`config.mk`:
```
export PLATFORM = asap7
export DESIGN_NAME = key_debouncer_n
export DESIGN_NICKNAME = d
export VERILOG_FILES = /design/src/rtl/key_debouncer_n.sv
export SDC_FILE = /design/constraint.sdc
export NUM_CORES = 1
export LEC_CHECK = 0
export BUFFER_PORTS_ARGS = -buffer_cell BUFx2_ASAP7_75t_R
export CAP_MARGIN = 25
export CORE_AREA = 0.8 0.8 17.3 17.5
export CORNER = TC
export DETAILED_ROUTE_END_ITERATION = 8
export DIE_AREA = 0 0 18.1 18.3
export PLACE_DENSITY = 0.76
export SLEW_MARGIN = 20
export SYNTH_ARGS = -nofsm -noshare
export SYNTH_HDL_FRONTEND = slang
export SYNTH_SLANG_ARGS = --single-unit
export TNS_END_PERCENT = 10
```
`constraint.sdc`:
```
# times in ps, capacitances in fF
create_clock -name clk -period 1150 [get_ports clk]
set_input_delay 57.5 -clock clk [delete_from_list [all_inputs] [get_ports clk]]
set_output_delay 57.5 -clock clk [all_outputs]
set_load 2 [all_outputs]
```
`src/rtl/key_debouncer_n.sv`:
```
// rtl/key_debouncer_n.sv - multi-channel key synchroniser, stable-count debouncer and auto-repeat generator
module key_debouncer_n #(
    parameter int N_KEYS        = 4,
    parameter int ACTIVE_LOW    = 1,
    parameter int STABLE_CYCLES = 50000,
    parameter int REPEAT_EN     = 1,
    parameter int REPEAT_DELAY  = 500000,
    parameter int REPEAT_PERIOD = 100000
) (
    input  logic              clk,
    input  logic              rst,
    input  logic [N_KEYS-1:0] key_in,
    output logic [N_KEYS-1:0] key_level,
    output logic [N_KEYS-1:0] key_press,
    output logic [N_KEYS-1:0] key_release,
    output logic [N_KEYS-1:0] key_repeat
);

    localparam int CNT_W = $clog2(STABLE_CYCLES);
    localparam int T_MAX = (REPEAT_DELAY > REPEAT_PERIOD) ? REPEAT_DELAY : REPEAT_PERIOD;
    localparam int TMR_W = (T_MAX > 1) ? $clog2(T_MAX) : 1;
    localparam logic [N_KEYS-1:0] NORM = (ACTIVE_LOW != 0) ? '1 : '0;

    typedef enum logic [1:0] {
        IDLE  = 2'd0,
        DELAY = 2'd1,
        RPT   = 2'd2
    } rpt_state_t;

    logic [N_KEYS-1:0] sync1;
    logic [N_KEYS-1:0] sync2;
    logic [N_KEYS-1:0] rise_now;
    logic [N_KEYS-1:0] fall_now;

    // Synchronisers hold the normalised value, so reset to 0 means "not pressed".
    always_ff @(posedge clk or posedge rst) begin
        if (rst) begin
            sync1 <= '0;
            sync2 <= '0;
        end else begin
            sync1 <= key_in ^ NORM;
            sync2 <= sync1;
        end
    end

    for (genvar k = 0; k < N_KEYS; k++) begin : g_filt
        logic [CNT_W-1:0] cnt;
        logic             lvl_q;
        logic             prs_q;
        logic             rel_q;
        logic             done;

        assign done        = (cnt == CNT_W'(STABLE_CYCLES - 1));
        assign rise_now[k] = (sync2[k] != lvl_q) && done && sync2[k];
        assign fall_now[k] = (sync2[k] != lvl_q) && done && !sync2[k];

        always_ff @(posedge clk or posedge rst) begin
            if (rst) begin
                cnt   <= '0;
                lvl_q <= 1'b0;
                prs_q <= 1'b0;
                rel_q <= 1'b0;
            end else begin
                prs_q <= rise_now[k];
                rel_q <= fall_now[k];
                if (sync2[k] == lvl_q) begin
                    cnt <= '0;
                end else if (done) begin
                    lvl_q <= sync2[k];
                    cnt   <= '0;
                end else begin
                    cnt <= cnt + CNT_W'(1);
                end
            end
        end

        assign key_level[k]   = lvl_q;
        assign key_press[k]   = prs_q;
        assign key_release[k] = rel_q;
    end

    if (REPEAT_EN != 0) begin : g_rpt
        for (genvar k = 0; k < N_KEYS; k++) begin : g_key
            rpt_state_t       state_q;
            rpt_state_t       state_d;
            logic [TMR_W-1:0] timer_q;
            logic [TMR_W-1:0] timer_d;
            logic             rep_q;
            logic             rep_d;

            always_ff @(posedge clk or posedge rst) begin
                if (rst) begin
                    state_q <= IDLE;
                    timer_q <= '0;
                    rep_q   <= 1'b0;
                end else begin
                    state_q <= state_d;
                    timer_q <= timer_d;
                    rep_q   <= rep_d;
                end
            end

            // Timer counts down to 0; the edge that sees 0 issues the pulse.
            always_comb begin
                state_d = state_q;
                timer_d = timer_q;
                rep_d   = 1'b0;
                case (state_q)
                    IDLE: begin
                        if (rise_now[k]) begin
                            state_d = DELAY;
                            timer_d = TMR_W'(REPEAT_DELAY - 1);
                        end
                    end
                    DELAY, RPT: begin
                        if (fall_now[k]) begin
                            state_d = IDLE;
                            timer_d = '0;
                        end else if (timer_q == '0) begin
                            rep_d   = 1'b1;
                            state_d = RPT;
                            timer_d = TMR_W'(REPEAT_PERIOD - 1);
                        end else begin
                            timer_d = timer_q - TMR_W'(1);
                        end
                    end
                    default: begin
                        state_d = IDLE;
                        timer_d = '0;
                    end
                endcase
            end

            assign key_repeat[k] = rep_q;
        end
    end else begin : g_no_rpt
        assign key_repeat = '0;
    end

endmodule
```
`asap7_excerpts/config.mk`:
```
# Some lines of asap7/config.mk
# A value set with ?= is a default, which the design's own settings replace.
export DONT_USE_CELLS          = *x1p*_ASAP7* *xp*_ASAP7*
export DONT_USE_CELLS          += SDF* ICG*
export IO_PLACER_H             ?= M4
export IO_PLACER_V             ?= M5
export MIN_ROUTING_LAYER       ?= M2
export MIN_CLK_ROUTING_LAYER   ?= M4
export MAX_ROUTING_LAYER       ?= M7
```
`asap7_excerpts/tech.lef`:
```
# Some lines of asap7/lef/asap7_tech_1x_201209.lef
LAYER M2
  TYPE ROUTING ;
  DIRECTION HORIZONTAL ;
  WIDTH 0.018 ;
  PITCH 0.045 0.036 ;
END M2
LAYER M3
  TYPE ROUTING ;
  DIRECTION VERTICAL ;
  PITCH 0.036 ;
  WIDTH 0.018 ;
END M3
LAYER M4
  TYPE ROUTING ;
  DIRECTION HORIZONTAL ;
  PITCH 0.048 ;
  WIDTH 0.024 ;
END M4
LAYER M5
  TYPE ROUTING ;
  DIRECTION VERTICAL ;
  PITCH 0.048 ;
  WIDTH 0.024 ;
END M5
LAYER M6
  TYPE ROUTING ;
  DIRECTION HORIZONTAL ;
  PITCH 0.064 ;
  WIDTH 0.032 ;
END M6
LAYER M7
  TYPE ROUTING ;
  DIRECTION VERTICAL ;
  PITCH 0.064 ;
  WIDTH 0.032 ;
  TYPE ROUTING ;
  DIRECTION VERTICAL ;
END M7
# Some lines of asap7/lef/asap7sc7p5t_28_R_1x_220121a.lef
SITE asap7sc7p5t
  CLASS CORE ;
  SIZE 0.054 BY 0.270 ;
END asap7sc7p5t
```
`asap7_excerpts/setRC.tcl`:
```
# Some lines of asap7/setRC.tcl
# Resistance in kohm and capacitance in fF, per um of wire. Final timing uses extracted values instead.
set_layer_rc -layer M2 -resistance 4.62311E-02 -capacitance 1.84542E-01
set_layer_rc -layer M3 -resistance 3.63251E-02 -capacitance 1.53955E-01
set_layer_rc -layer M4 -resistance 2.03083E-02 -capacitance 1.89434E-01
set_layer_rc -layer M5 -resistance 1.93005E-02 -capacitance 1.71593E-01
set_layer_rc -layer M6 -resistance 1.18619E-02 -capacitance 1.76146E-01
set_layer_rc -layer M7 -resistance 1.25311E-02 -capacitance 1.47030E-01
set_wire_rc -signal -resistance 3.23151E-02 -capacitance 1.73323E-01
set_wire_rc -clock -resistance 5.13971E-02 -capacitance 1.44549E-01
```
`asap7_excerpts/cells.lib`:
```
/* Excerpt of the cell library that the flow read, with its values unchanged. Cells: for some kinds
   of gate, the type with the most total area after synthesis of the first run. It also covers part
   of the worst setup path after synthesis of the first run. Some of that path's arcs have their
   delay table, with only the index points near the path's slews and loads. Units and nominal
   conditions, the same in each file, are given once. Everything else is left out. */
/* asap7/lib/NLDM/asap7sc7p5t_SEQ_RVT_TT_nldm_220123.lib */
library (asap7sc7p5t_SEQ_RVT_TT_nldm_220123) {
  delay_model : table_lookup;
  capacitive_load_unit (1,ff);
  leakage_power_unit : "1pW";
  time_unit : "1ps";
  voltage_unit : "1V";
  input_threshold_pct_fall : 50;
  input_threshold_pct_rise : 50;
  nom_temperature : 25;
  nom_voltage : 0.7;
  output_threshold_pct_fall : 50;
  output_threshold_pct_rise : 50;
  slew_lower_threshold_pct_fall : 10;
  slew_lower_threshold_pct_rise : 10;
  slew_upper_threshold_pct_fall : 90;
  slew_upper_threshold_pct_rise : 90;
  operating_conditions (PVT_0P7V_25C) {
    process : 1;
    temperature : 25;
    voltage : 0.7;
  }
  lu_table_template (delay_template_7x7) {
    variable_1 : input_net_transition;
    variable_2 : total_output_net_capacitance;
  }
  cell (DFFASRHQNx1_ASAP7_75t_R) {
    area : 0.37908;
    leakage_power () {
      value : 288.555;
    }
    pin (QN) {
      direction : output;
      function : "IQN";
      timing () {
        related_pin : "CLK";
        timing_sense : non_unate;
        timing_type : rising_edge;
        cell_fall (delay_template_7x7) {
          index_1 ("5, 10");
          index_2 ("1.44, 2.88, 5.76, 11.52");
          values ( \
            "58.133, 67.2161, 80.6453, 102.26", \
            "59.8579, 68.9454, 82.3745, 103.994" \
          );
        }
      }
    }
    pin (CLK) {
      direction : input;
      capacitance : 0.462899;
    }
    pin (D) {
      direction : input;
      capacitance : 0.561679;
    }
    pin (RESETN) {
      direction : input;
      capacitance : 0.73979;
    }
    pin (SETN) {
      direction : input;
      capacitance : 1.07945;
    }
    ff (IQN,IQNN) {
      clear : "!SETN";
      clocked_on : "CLK";
      next_state : "!D";
      preset : "!RESETN";
    }
  }
}
/* asap7/lib/NLDM/asap7sc7p5t_SIMPLE_RVT_TT_nldm_211120.lib.gz */
library (asap7sc7p5t_SIMPLE_RVT_TT_nldm_211120) {
  lu_table_template (delay_template_7x7_x1) {
    variable_1 : input_net_transition;
    variable_2 : total_output_net_capacitance;
  }
  cell (AND3x1_ASAP7_75t_R) {
    area : 0.08748;
    leakage_power () {
      value : 100.76;
    }
    pin (Y) {
      direction : output;
      function : "(A * B * C)";
      timing () {
        related_pin : "C";
        timing_sense : positive_unate;
        timing_type : combinational;
        cell_rise (delay_template_7x7_x1) {
          index_1 ("10, 20, 40");
          index_2 ("0.72, 1.44, 2.88");
          values ( \
            "24.2844, 28.0267, 34.4878", \
            "26.0358, 29.7683, 36.2138", \
            "28.9377, 32.7618, 39.3041" \
          );
        }
      }
    }
    pin (A) {
      direction : input;
      capacitance : 0.589755;
    }
    pin (B) {
      direction : input;
      capacitance : 0.553015;
    }
    pin (C) {
      direction : input;
      capacitance : 0.55229;
    }
  }
  cell (NAND2x1_ASAP7_75t_R) {
    area : 0.08748;
    leakage_power () {
      value : 91.2355;
    }
    pin (Y) {
      direction : output;
      function : "(!A) + (!B)";
      timing () {
        related_pin : "B";
        timing_sense : negative_unate;
        timing_type : combinational;
        cell_rise (delay_template_7x7_x1) {
          index_1 ("10, 20, 40");
          index_2 ("0.72, 1.44");
          values ( \
            "10.162, 13.1686", \
            "13.3084, 16.7799", \
            "17.7759, 22.5123" \
          );
        }
      }
    }
    pin (A) {
      direction : input;
      capacitance : 0.990183;
    }
    pin (B) {
      direction : input;
      capacitance : 0.990331;
    }
  }
  cell (OR5x1_ASAP7_75t_R) {
    area : 0.11664;
    pin (Y) {
      direction : output;
      function : "(A) + (B) + (C) + (D) + (E)";
      timing () {
        related_pin : "E";
        timing_sense : positive_unate;
        timing_type : combinational;
        cell_fall (delay_template_7x7_x1) {
          index_1 ("20, 40, 80");
          index_2 ("2.88, 5.76, 11.52");
          values ( \
            "60.2208, 72.0801, 92.6114", \
            "63.4548, 75.3126, 95.836", \
            "68.4875, 80.4544, 101.062" \
          );
        }
      }
    }
    pin (A) {
      direction : input;
      capacitance : 0.516661;
    }
    pin (B) {
      direction : input;
      capacitance : 0.469667;
    }
    pin (C) {
      direction : input;
      capacitance : 0.468006;
    }
    pin (D) {
      direction : input;
      capacitance : 0.468636;
    }
    pin (E) {
      direction : input;
      capacitance : 0.505944;
    }
  }
}
```
Use of the excerpt's cells after synthesis of the first run
Cells by type: DFFASRHQNx1 (number 172, total area 65.202 um2); AND3x1 (number 93, total area 8.136 um2); NAND2x1 (number 88, total area 7.698 um2); OR5x1 (number 10, total area 1.166 um2); other types (32) (number 564, total area 51.015 um2); all cells (number 927, total area 133.217 um2).

Slew, load and delay along the worst setup path after synthesis of the first run
OpenSTA, ideal clock, no wires.

Kind: register to register. Clock arrival at the launching flip-flop: 0.0 ps.

Arcs: DFFASRHQNx1 (arc CLK to QN, edges rise to fall, input slew 0.0 ps, load capacitance 4.26 fF, arc delay 71.9 ps, output arrival 71.9 ps); OR5x1 (arc B to Y, edges fall to fall, input slew 46.9 ps, load capacitance 3.11 fF, arc delay 62.0 ps, output arrival 133.9 ps); OR5x1 (arc E to Y, edges fall to fall, input slew 33.3 ps, load capacitance 3.58 fF, arc delay 65.2 ps, output arrival 199.1 ps); OR4x1 (arc D to Y, edges fall to fall, input slew 36.2 ps, load capacitance 2.88 fF, arc delay 53.0 ps, output arrival 252.1 ps); OR3x1 (arc C to Y, edges fall to fall, input slew 29.2 ps, load capacitance 2.05 fF, arc delay 39.0 ps, output arrival 291.0 ps); NAND2x1 (arc B to Y, edges fall to rise, input slew 21.2 ps, load capacitance 0.55 fF, arc delay 12.7 ps, output arrival 303.8 ps); AND3x1 (arc C to Y, edges rise to rise, input slew 18.7 ps, load capacitance 0.56 fF, arc delay 25.0 ps, output arrival 328.8 ps).

Arrival time: 328.8 ps. Required time: 1129.4 ps. Setup slack: 800.7 ps.

==> tab_implementation.tex, run 1 <==
\begin{tabular}{lr}
\hline
Metric & Value \\
\hline
\multicolumn{2}{l}{\textbf{Floorplan}} \\
Total die area & 331 um\^{}2 \\
Die height & about 18 um \\
DIE WIDTH & 18.1 um \\
Placement row count & 61 \\
Top-level I/O count & 22 \\
Initial core utilization & 0.491 \\
Core Region & 271 um\^{}2 \\
\multicolumn{2}{l}{\textbf{Synthesis}} \\
Per-instance average area after synthesis & approximately 0.14 um\^{}2 \\
Main combinational cell family by area after synthesis & simple AND/OR/NAND/NOR gates \\
Dominant cells by area after synthesis & DFFASRHQNx1 49\%, AND3x1 6.1\%, NAND2x1 5.8\% \\
Cell count after synthesis & a little over 900 \\
FFs w/ async S/R, synth & 1.00 \\
Synthesized cell area & 133 um\^{}2 \\
Synth top area share & 0.489 \\
Area share of and/or/nand/nor cells after synthesis & 0.268 \\
Proportion of synthesized chip area in sequential cells & 0.489 \\
Library cell with the largest summed area after synthesis & DFFASRHQNx1 \\
Adder-cell area share of the yosys netlist & 0 \\
Unique masters post-synth & 36 \\
XOR/XNOR Fraction of Synth Area & 0.0265 \\
Compound-cell area share of the yosys netlist & 0.155 \\
Dominant synthesized flop cell & DFFASRHQNx1 \\
Warnings, synthesis & 1 \\
Flip-flop and latch count after synthesis & between 150 and 200 \\
\multicolumn{2}{l}{\textbf{Timing}} \\
Aggregate negative setup slack & 0 ps \\
Highest clock rate & 2630 MHz \\
Crit path time final & 381 ps \\
Count of pins over their slew limit & 0 \\
Worst hold slack & 3.23 ps \\
Final setup vio count & 0 \\
Final hold vios & 0 \\
Final worst-path cycle share & 0.331 \\
Maximum clock skew at final layout & 7.09 ps \\
Measured slew at the worst slew-check pin & 239 ps \\
Slew HR & 0.252 \\
Unrepaired setup endpoints after global routing & false \\
\multicolumn{2}{l}{\textbf{Global route}} \\
Remaining Overflow, GRT & 0 \\
Global-route usage over all layers & 0.0773 \\
Number of global-route vias before repair & 7,815 \\
Largest net degree at the start of global routing & 141 \\
First-pass GRT wire length & about 3500 um \\
\multicolumn{2}{l}{\textbf{Cells and area}} \\
Antenna diodes & 0 \\
Fraction of layout instances using a drive strength above 1 & 0.168 \\
Sequential cell area & $\sim$65 um\^{}2 \\
Fin area & around 150 um\^{}2 \\
Layout Nets & 1,116 \\
Growth of design area from synthesis to finish & 12.0\% \\
Combined area of the multi-input logic cells & 59.9 um\^{}2 \\
Count of filler cells inserted in the layout & 1,371 \\
Most used cells in the layout excluding fill and tap cells & 172 x DFFASRHQNx1, 172 x TIEHIx1, 117 x INVx1 \\
Utilization of the core after routing & 0.550 \\
\multicolumn{2}{l}{\textbf{Routing}} \\
Post-Route WL & around 2100 um \\
Top metal layer carrying routed signals & M5 \\
Count of vias placed by the detailed router & 8,803 \\
Routed length per instance & 1.69 um \\
Final ANT Viol Nets & 0 \\
Detailed-routing iteration count for the pre-antenna-repair pass & 6 \\
M3 routed WL & 1100 um \\
Total length of routed M4 wires & between 150 and 200 um \\
M2 Routed Length & 826 um \\
Number of violations reported at the end of detailed-routing iteration 0 & 282 \\
Via density & 7.07 \\
Final routed DRC violation total & 0 \\
\multicolumn{2}{l}{\textbf{Worst setup path}} \\
Class of the most critical setup path & flip-flop to flip-flop \\
Worst Setup End Kind & flip-flop \\
Start of the worst register-to-register path & g\_filt[1].cnt[0] \\
Reg-to-reg endpoint & g\_rpt.g\_key[1].timer\_q[13] \\
Maximum net fanout on the critical path & 14 \\
Setup slack, reg-to-reg & roughly 770 ps \\
CP arrival & 457 ps \\
Critical Path Start & g\_filt[1].cnt[0] \\
Worst Path Required & 1226 ps \\
Critical Path Source Type & flip-flop \\
Number of cells traversed by the worst register-to-register path & 6 \\
Last element of the critical path & g\_rpt.g\_key[1].timer\_q[13] \\
\multicolumn{2}{l}{\textbf{Clock tree}} \\
Hold-fix buffers at CTS & 9 \\
Source-to-sink clock delay at the later pin of the worst-skew pair & 87 ps \\
Clock tree root driver cell & BUFx4 \\
Total setup buffers inserted after CTS & 0 \\
TritonCTS sink count & 172 \\
Worst-path clk slew & about 19 ps \\
Longest Clk Path Bufs & 2 \\
CTS tree & built \\
H-tree depth reported by CTS & 4 \\
Clock buffer count from CTS & 17 \\
Number of resized instances in the post-cts repair step & 0 \\
\multicolumn{2}{l}{\textbf{Run status}} \\
Run status & complete, no violations \\
\multicolumn{2}{l}{\textbf{Power and ir drop}} \\
Reported leakage power & 116 nW \\
Sum of internal, switching and leakage power & $\sim$0.00027 W \\
Ratio of total power to cell area & 1810 mW/mm\^{}2 \\
Worst-case vdd ir drop & between 1 and 1.5 mV \\
\multicolumn{2}{l}{\textbf{Placed design}} \\
\# port buffers & 21 \\
Routability-driven placement congestion ratio & $\sim$0.54 \\
DPL Wire Length & 1450 um \\
Cell area after placement & 143 um\^{}2 \\
\multicolumn{2}{l}{\textbf{Min path}} \\
Worst hold path type & input pin to asynchronous set/reset pin \\
\multicolumn{2}{l}{\textbf{Job}} \\
Number of max-cap violations & 0 \\
\hline
\end{tabular}
[registers in the layout (all words and copies together) (netlist names)]
signal / count
sync2: 4
g_rpt.g_key.timer_q: 76
sync1: 4
g_filt.rel_q: 4
g_rpt.g_key.rep_q: 4
g_filt.cnt: 64
g_filt.prs_q: 4
g_filt.lvl_q: 4
g_rpt.g_key.state_q: 8
[worst max-delay path, stage by stage, from the launching register on]
cell and delay [ps]:
DFFASRHQNx1 80, OR4x1 57, OR4x1 42, OR5x2 72, NAND2x2 52, NOR3x1 28
OR4x1 39
[layout make-up]
type                            count  area share
Sequential cell                   172       0.437
Multi-Input combinational cell    598       0.401
Tie cell                          172      0.0504
Inverter                          118      0.0349
Clock buffer                       26      0.0330
Tap cell                          122      0.0239
Timing Repair Buffer               31      0.0156
Clock inverter                      6     0.00371
[kinds of logic (layout without fill, tap and decap cells)]
kind of cell | Yosys count | count (layout)
AO/OA/AOI/OAI | 190 | 190
XOR/XNOR | 22 | 22
buffers and inverters | 156 | 181
flip-flops | 172 | 172
other | 1 | 172
AND/OR/NAND/NOR | 386 | 386
[per-stage QoR]
stage / std cells / setup WS, ps
4_1_cts: 1245 / 772
6_report: 1245 / 769
5_1_grt: 1245 / 760
3_3_place_gp: 1204 / 784
3_5_place_dp: 1204 / 777
2_1_floorplan: 1098 / 624
[synthesized netlist by cell type, types with 12 or more instances]
library cell,instances
AND2x2,44
AND3x1,93
AND4x1,26
AO21x1,76
AO221x1,12
AOI21x1,15
BUFx2,33
DFFASRHQNx1,172
INVx1,118
NAND2x1,88
NOR2x1,23
OA21x2,26
OAI21x1,29
OR2x2,22
OR3x1,41
OR4x1,19
XOR2x2,13
[where the power goes]
group	leakage, nW	total (W)	switching, W	internal (W)
combinational	83.8	0.0000131	0.00000990	0.00000307
sequential	24.6	0.000102	0.00000176	0.000100
clock	7.88	0.000155	0.0000656	0.0000895
total	116	0.000270	0.0000773	0.000193
[per-layer routing]
| layer | track usage | vias up |
|---|---|---|
| M7 | 0 | - |
| M6 | 0 | 0 |
| M5 | 0.0117 | 0 |
| M4 | 0.0202 | 22 |
| M3 | 0.159 | 416 |
| M2 | 0.189 | 4988 |
| M1 | - | 3377 |
[how the worst min path moves through the flow]
stage,startpoint,slack (ps),depth (start not counted),endpoint
after floorplan,sync1[0],47,1,sync2[0]
after CTS,rst,4,3,g_rpt.g_key[2].rep_q
after global placement,sync1[1],47,1,sync2[1]
after global routing,rst,3,3,sync1[2]
after detailed placement,sync1[1],47,1,sync2[1]
final,rst,3,3,g_rpt.g_key[2].timer_q[15]
No activity file was read; power rests on OpenSTA's default activity.
==> run 2, diff against run 1 <==
--- a/config.mk
+++ b/config.mk
@@ -11,7 +11,7 @@
 export CORNER = TC
 export DETAILED_ROUTE_END_ITERATION = 8
 export DIE_AREA = 0 0 18.1 18.3
-export PLACE_DENSITY = 0.76
+export PLACE_DENSITY = 0.79
 export SLEW_MARGIN = 20
 export SYNTH_ARGS = -nofsm -noshare
 export SYNTH_HDL_FRONTEND = slang
==> constraint.sdc (replaced) <==
# times in ps, capacitances in fF
create_clock -name clk -period 330 [get_ports clk]
set_input_delay 16.5 -clock clk [delete_from_list [all_inputs] [get_ports clk]]
set_output_delay 16.5 -clock clk [all_outputs]
set_load 2 [all_outputs]
==> tab_implementation.tex, run 2 (synthesis results as in run 1) <==
\begin{tabular}{lr}
\hline
Metric & Value \\
\hline
\multicolumn{2}{l}{\textbf{Cells and area}} \\
Layout Nets & between 1,000 and 1,500 \\
Most used cells in the layout excluding fill and tap cells & 172 x DFFASRHQNx1, 172 x TIEHIx1, 117 x INVx1 \\
Layout Cells excl Fill & 1,329 \\
Largest register by flop count & g\_rpt.g\_key.timer\_q \\
Growth of design area from synthesis to finish & 17.3\% \\
Antenna diodes & 0 \\
Fin area & 156 um\^{}2 \\
Number of flip-flops in the largest register & 76 \\
Largest regs & g\_rpt.g\_key.timer\_q: 76 flops, g\_filt.cnt: 64 flops, g\_rpt.g\_key.state\_q: 8 flops \\
Fraction of layout instances using a drive strength above 1 & 0.226 \\
\multicolumn{2}{l}{\textbf{Timing}} \\
Crit path time final & 322 ps \\
Slew HR & 0.359 \\
Highest clock rate & approximately 3100 MHz \\
Worst hold slack & 5.59 ps \\
Final hold vios & 0 \\
Final setup vio count & 0 \\
Aggregate negative setup slack & 0 ps \\
Final worst-path cycle share & 0.975 \\
Count of pins over their slew limit & 0 \\
Maximum clock skew at final layout & approximately 5.6 ps \\
Measured slew at the worst slew-check pin & 205 ps \\
Unrepaired setup endpoints after global routing & false \\
\multicolumn{2}{l}{\textbf{Routing}} \\
Final routed DRC violation total & 0 \\
Count of vias placed by the detailed router & 9,247 \\
Via density & 6.96 \\
Detailed-routing iteration count for the pre-antenna-repair pass & 4 \\
Routed length per instance & 1.69 um \\
Post-Route WL & about 2300 um \\
Number of violations reported at the end of detailed-routing iteration 0 & 257 \\
Final ANT Viol Nets & 0 \\
\multicolumn{2}{l}{\textbf{Clock tree}} \\
CTS tree & built \\
Clock buffer count from CTS & 17 \\
Longest Clk Path Bufs & 2 \\
Source-to-sink clock delay at the later pin of the worst-skew pair & 85 ps \\
TritonCTS sink count & 172 \\
H-tree depth reported by CTS & 4 \\
Worst-path clk slew & 16 ps \\
Clock tree root driver cell & BUFx4 \\
\multicolumn{2}{l}{\textbf{Worst setup path}} \\
Critical Path Source Type & flip-flop \\
Critical path's largest stage delay & about 63 ps \\
Start of the worst register-to-register path & g\_filt[0].cnt[3] \\
Number of cells traversed by the worst register-to-register path & 6 \\
Setup slack, reg-to-reg & between 8 and 9 ps \\
Class of the most critical setup path & flip-flop to flip-flop \\
Worst Path Required & 407 ps \\
Crit path buf inv count & 0 \\
Maximum net fanout on the critical path & 13 \\
Critical Path Start & g\_filt[0].cnt[3] \\
Critical-path cell with the highest stage delay & DFFASRHQNx1 \\
Cells along the critical path & OR4x1, OR4x1, OR4x1, OA211x2, AO21x1, AO22x1 \\
Most frequent cell on the critical path & OR4x1 \\
Cell family with the largest share of critical-path delay & simple AND/OR/NAND/NOR gates \\
Reg-to-reg endpoint & g\_rpt.g\_key[0].timer\_q[14] \\
Worst Setup End Kind & flip-flop \\
CP arrival & 399 ps \\
\multicolumn{2}{l}{\textbf{Floorplan}} \\
Placement row count & 61 \\
Initial core utilization & 0.491 \\
Top-level I/O count & 22 \\
Die height & 18.3 um \\
DIE WIDTH & 18.1 um \\
Total die area & 331 um\^{}2 \\
Core Region & 271 um\^{}2 \\
\multicolumn{2}{l}{\textbf{Global route}} \\
Remaining Overflow, GRT & 0 \\
Number of global-route vias before repair & 8,441 \\
Global-route usage over all layers & 0.0846 \\
Largest net degree at the start of global routing & 47 \\
First-pass GRT wire length & 3820 um \\
\multicolumn{2}{l}{\textbf{Power and ir drop}} \\
Sum of internal, switching and leakage power & 0.000929 W \\
Reported leakage power & $\sim$130 nW \\
Worst-case vdd ir drop & 5.47 mV \\
Ratio of total power to cell area & 5950 mW/mm\^{}2 \\
\multicolumn{2}{l}{\textbf{Run status}} \\
Run status & complete, no violations \\
\multicolumn{2}{l}{\textbf{Min path}} \\
Hold wc startpoint & key\_in[2] \\
Min-Delay Endpoint & sync1[2] \\
Worst hold path type & input pin to flip-flop \\
Number of cells on the worst hold path & 6 \\
\multicolumn{2}{l}{\textbf{Placed design}} \\
DPL Wire Length & 1590 um \\
Total instance count after detailed placement & 1,270 \\
\# port buffers & 21 \\
Cell area after placement & 149 um\^{}2 \\
Routability-driven placement congestion ratio & 0.545 \\
\multicolumn{2}{l}{\textbf{Job}} \\
Number of max-cap violations & 0 \\
\hline
\end{tabular}
[run 2: per-stage QoR]
stage / utilization / setup WS (ps)
after floorplan: - / -19.3
after global placement: 0.549 / 11.9
after detailed placement: 0.549 / 7.40
after CTS: 0.575 / 3.60
after global routing: 0.576 / 0.684
final: 0.576 / 8.30
[run 2: per-layer routing]
metal	track usage	part of all wire	vias to the layer above	routed length, um
M1	-	-	3545	-
M2	0.211	0.38	5195	865
M3	0.174	0.52	485	1170
M4	0.0171	0.084	22	190
M5	0.0135	0.0093	0	21
M6	0	0	0	0
M7	0	0	-	0
[run 2: final cells by class]
class | instances | area, um^2
clock buffers | 25 | 4.55
clock inverters | 7 | 0.627
fillers | 1345 | 115
inverters | 118 | 5.21
multi-input cells | 598 | 59.9
flip-flops and latches | 172 | 65.2
well taps | 122 | 3.56
tie cells | 172 | 7.52
repair buffers | 115 | 9.70
[run 2: worst max path at each step]
stage / cells past startpoint / to
after global routing: 6 / g_rpt.g_key[0].timer_q[14]
after CTS: 7 / g_rpt.g_key[1].timer_q[5]
after detailed placement: 6 / g_rpt.g_key[3].timer_q[1]
after floorplan: 6 / g_filt[3].cnt[15]
final: 6 / g_rpt.g_key[0].timer_q[14]
after global placement: 7 / g_rpt.g_key[1].timer_q[5]
[run 2: timing repair]
action	CTS	global route
hold buffers	24	0
resized for setup	0	1
setup buffers	0	3
setup endpoints to repair	0	12
hold endpoints to repair	56	0
[run 2: worst reg2reg max path, stage delays in order, from the launching register on]
cell and delay [ps]:
DFFASRHQNx1 63, OR4x1 45, OR4x1 45, OR4x1 42, OA211x2 61, AO21x1 32, AO22x1 26
[run 2: where the power goes]
group          switching (W)  leakage [nW]  internal [W]  total (W)
sequential        0.00000340          24.6      0.000350   0.000353
combinational      0.0000402          98.9     0.0000181  0.0000584
clock               0.000229          7.38      0.000289   0.000518
==> run 3, diff against run 2 <==
--- a/config.mk
+++ b/config.mk
@@ -11,7 +11,7 @@
 export CORNER = TC
 export DETAILED_ROUTE_END_ITERATION = 8
 export DIE_AREA = 0 0 18.1 18.3
-export PLACE_DENSITY = 0.79
+export PLACE_DENSITY = 0.76
 export SLEW_MARGIN = 20
 export SYNTH_ARGS = -nofsm -noshare
 export SYNTH_HDL_FRONTEND = slang
==> constraint.sdc (replaced) <==
# times in ps, capacitances in fF
create_clock -name clk -period 405 [get_ports clk]
set_input_delay 20.25 -clock clk [delete_from_list [all_inputs] [get_ports clk]]
set_output_delay 20.25 -clock clk [all_outputs]
set_load 2 [all_outputs]
==> tab_implementation.tex, run 3 (synthesis results as in run 1) <==
\begin{tabular}{lr}
\hline
Metric & Value \\
\hline
\multicolumn{2}{l}{\textbf{Run status}} \\
Run status & complete, no violations \\
\multicolumn{2}{l}{\textbf{Placed design}} \\
Total instance count after detailed placement & 1,209 \\
\# port buffers & 21 \\
DPL Wire Length & around 1500 um \\
Routability-driven placement congestion ratio & 0.544 \\
\multicolumn{2}{l}{\textbf{Job}} \\
Number of max-cap violations & 0 \\
\multicolumn{2}{l}{\textbf{Routing}} \\
Final routed DRC violation total & 0 \\
Count of vias placed by the detailed router & $\sim$8,900 \\
Routed length per instance & 1.67 um \\
Number of violations reported at the end of detailed-routing iteration 0 & around 230 \\
Post-Route WL & 2110 um \\
Detailed-routing iteration count for the pre-antenna-repair pass & 4 \\
Via density & 7.00 \\
Final ANT Viol Nets & 0 \\
\multicolumn{2}{l}{\textbf{Cells and area}} \\
Largest regs & g\_rpt.g\_key.timer\_q: 76 flops, g\_filt.cnt: 64 flops, g\_rpt.g\_key.state\_q: 8 flops \\
Growth of design area from synthesis to finish & 13.4\% \\
Most used cells in the layout excluding fill and tap cells & 172 x DFFASRHQNx1, 172 x TIEHIx1, 117 x INVx1 \\
Layout Nets & approximately 1,100 \\
Number of flip-flops in the largest register & 76 \\
Antenna diodes & 0 \\
Largest register by flop count & g\_rpt.g\_key.timer\_q \\
Layout Cells excl Fill & 1,264 \\
Fraction of layout instances using a drive strength above 1 & 0.182 \\
Count of filler cells inserted in the layout & 1,360 \\
\multicolumn{2}{l}{\textbf{Worst setup path}} \\
CP arrival & approximately 450 ps \\
Worst Setup End Kind & flip-flop \\
Start of the worst register-to-register path & g\_filt[1].cnt[1] \\
Cells along the critical path & OR4x1, OR4x1, OR5x2, NAND2x2, BUFx3, OAI21x1, AO22x1 \\
Critical path's largest stage delay & 76 ps \\
Maximum net fanout on the critical path & 12 \\
Most frequent cell on the critical path & OR4x1 \\
Critical Path Source Type & flip-flop \\
Critical Path Start & g\_filt[1].cnt[1] \\
Class of the most critical setup path & flip-flop to flip-flop \\
Critical-path cell with the highest stage delay & DFFASRHQNx1 \\
Worst Path Required & 481 ps \\
\multicolumn{2}{l}{\textbf{Floorplan}} \\
Placement row count & 61 \\
Initial core utilization & 0.491 \\
Top-level I/O count & 22 \\
Die height & 18.3 um \\
DIE WIDTH & 18.1 um \\
Total die area & roughly 330 um\^{}2 \\
Core Region & 271 um\^{}2 \\
\multicolumn{2}{l}{\textbf{Timing}} \\
Crit path time final & 377 ps \\
Final worst-path cycle share & 0.932 \\
Maximum clock skew at final layout & about 6.4 ps \\
Unrepaired setup endpoints after global routing & false \\
Worst hold slack & roughly 6.3 ps \\
Final setup vio count & 0 \\
Highest clock rate & 2650 MHz \\
Aggregate negative setup slack & 0 ps \\
Measured slew at the worst slew-check pin & roughly 120 ps \\
Final hold vios & 0 \\
Slew HR & 0.639 \\
Count of pins over their slew limit & 0 \\
\multicolumn{2}{l}{\textbf{Clock tree}} \\
Clock tree root driver cell & BUFx4 \\
Number of resized instances in the post-cts repair step & 0 \\
Clock buffer count from CTS & 17 \\
H-tree depth reported by CTS & 4 \\
Worst-path clk slew & 17 ps \\
CTS tree & built \\
Source-to-sink clock delay at the later pin of the worst-skew pair & 86 ps \\
TritonCTS sink count & 172 \\
Longest Clk Path Bufs & 2 \\
\multicolumn{2}{l}{\textbf{Power and ir drop}} \\
Internal power consumption & slightly above 0.0005 W \\
Switching power & 0.000230 W \\
Sum of internal, switching and leakage power & 0.000746 W \\
Part of the power in the clock network & 0.556 \\
Ratio of total power to cell area & 4940 mW/mm\^{}2 \\
Worst-case vdd ir drop & about 3.3 mV \\
Reported leakage power & 118 nW \\
Switching share of power & 0.308 \\
Sequential cell fraction of total power & 0.388 \\
Logic gate share of total power & 0.056 \\
\multicolumn{2}{l}{\textbf{Min path}} \\
Hold wc startpoint & key\_in[3] \\
Worst hold path type & input pin to flip-flop \\
\multicolumn{2}{l}{\textbf{Global route}} \\
Number of global-route vias before repair & between 8,000 and 9,000 \\
Largest net degree at the start of global routing & approximately 110 \\
Global-route usage over all layers & 0.0800 \\
Remaining Overflow, GRT & 0 \\
First-pass GRT wire length & 3640 um \\
\hline
\end{tabular}
-- run 3: cell types whose count changed in the layout (fill, tap and decap cells not counted), sizes merged --
cell     change
BUF         -68
CKINVDC      +2
INV          +1
-- run 3: per-layer routing --
layer	track usage	wire, um
M7	0	0
M6	0	0
M5	0.0160	26
M4	0.0171	162
M3	0.163	1090
M2	0.198	833
-- run 3: final timing paths --
check | to | slack, ps | cells past startpoint
worst max register to register | g_rpt.g_key[1].timer_q[5] | 28 | 7
worst max-delay path | g_rpt.g_key[1].timer_q[5] | 28 | 7
max in group asynchronous | g_filt[3].lvl_q | 233 | 7
worst min register to register | sync2[3] | 42 | 1
min in group asynchronous | g_filt[2].cnt[7] | 10 | 5
worst min-delay path | sync1[3] | 6 | 6
-- run 3: power groups by stage --
stage                     sequential [W]  combinational (W)  clock (W)
final                           0.000290          0.0000415   0.000415
after global routing            0.000289          0.0000450   0.000437
after CTS                       0.000290          0.0000396   0.000421
after detailed placement        0.000297          0.0000364          0
after global placement          0.000297          0.0000363          0
after floorplan                 0.000297          0.0000312          0
-- run 3: through the flow --
| stage | util | cell area (um^2) | setup WS, ps |
|---|---|---|---|
| 2_1_floorplan | - | 141 | 55.7 |
| 3_3_place_gp | 0.529 | 144 | 43.0 |
| 3_5_place_dp | 0.529 | 144 | 35.5 |
| 4_1_cts | 0.555 | 151 | 31.7 |
| 5_1_grt | 0.557 | 151 | 22.4 |
| 6_report | 0.557 | 151 | 27.7 |
-- run 3: timing repair --
| item | CTS | global route |
|---|---|---|
| setup buffers | 0 | 0 |
| hold buffers | 20 | 2 |
| endpoints found under the hold margin | 106 | 54 |
-- run 3: critical path, delay by kind of cell, from the launching register on --
family	cells	cell delay, ps
compound gates	2	37
buf+inv	1	35
flops	1	76
simple gates	4	218
-- run 3: cell type report --
cell class              instances  area (um^2)  area share
clock inverters                10         1.37     0.00907
inverters                     118         5.22      0.0345
flip-flops and latches        172         65.2       0.432
repair buffers                 50         4.27      0.0283
well taps                     122         3.56      0.0235
clock buffers                  22         4.10      0.0271
multi-input cells             598         59.9       0.396
tie cells                     172         7.52      0.0498
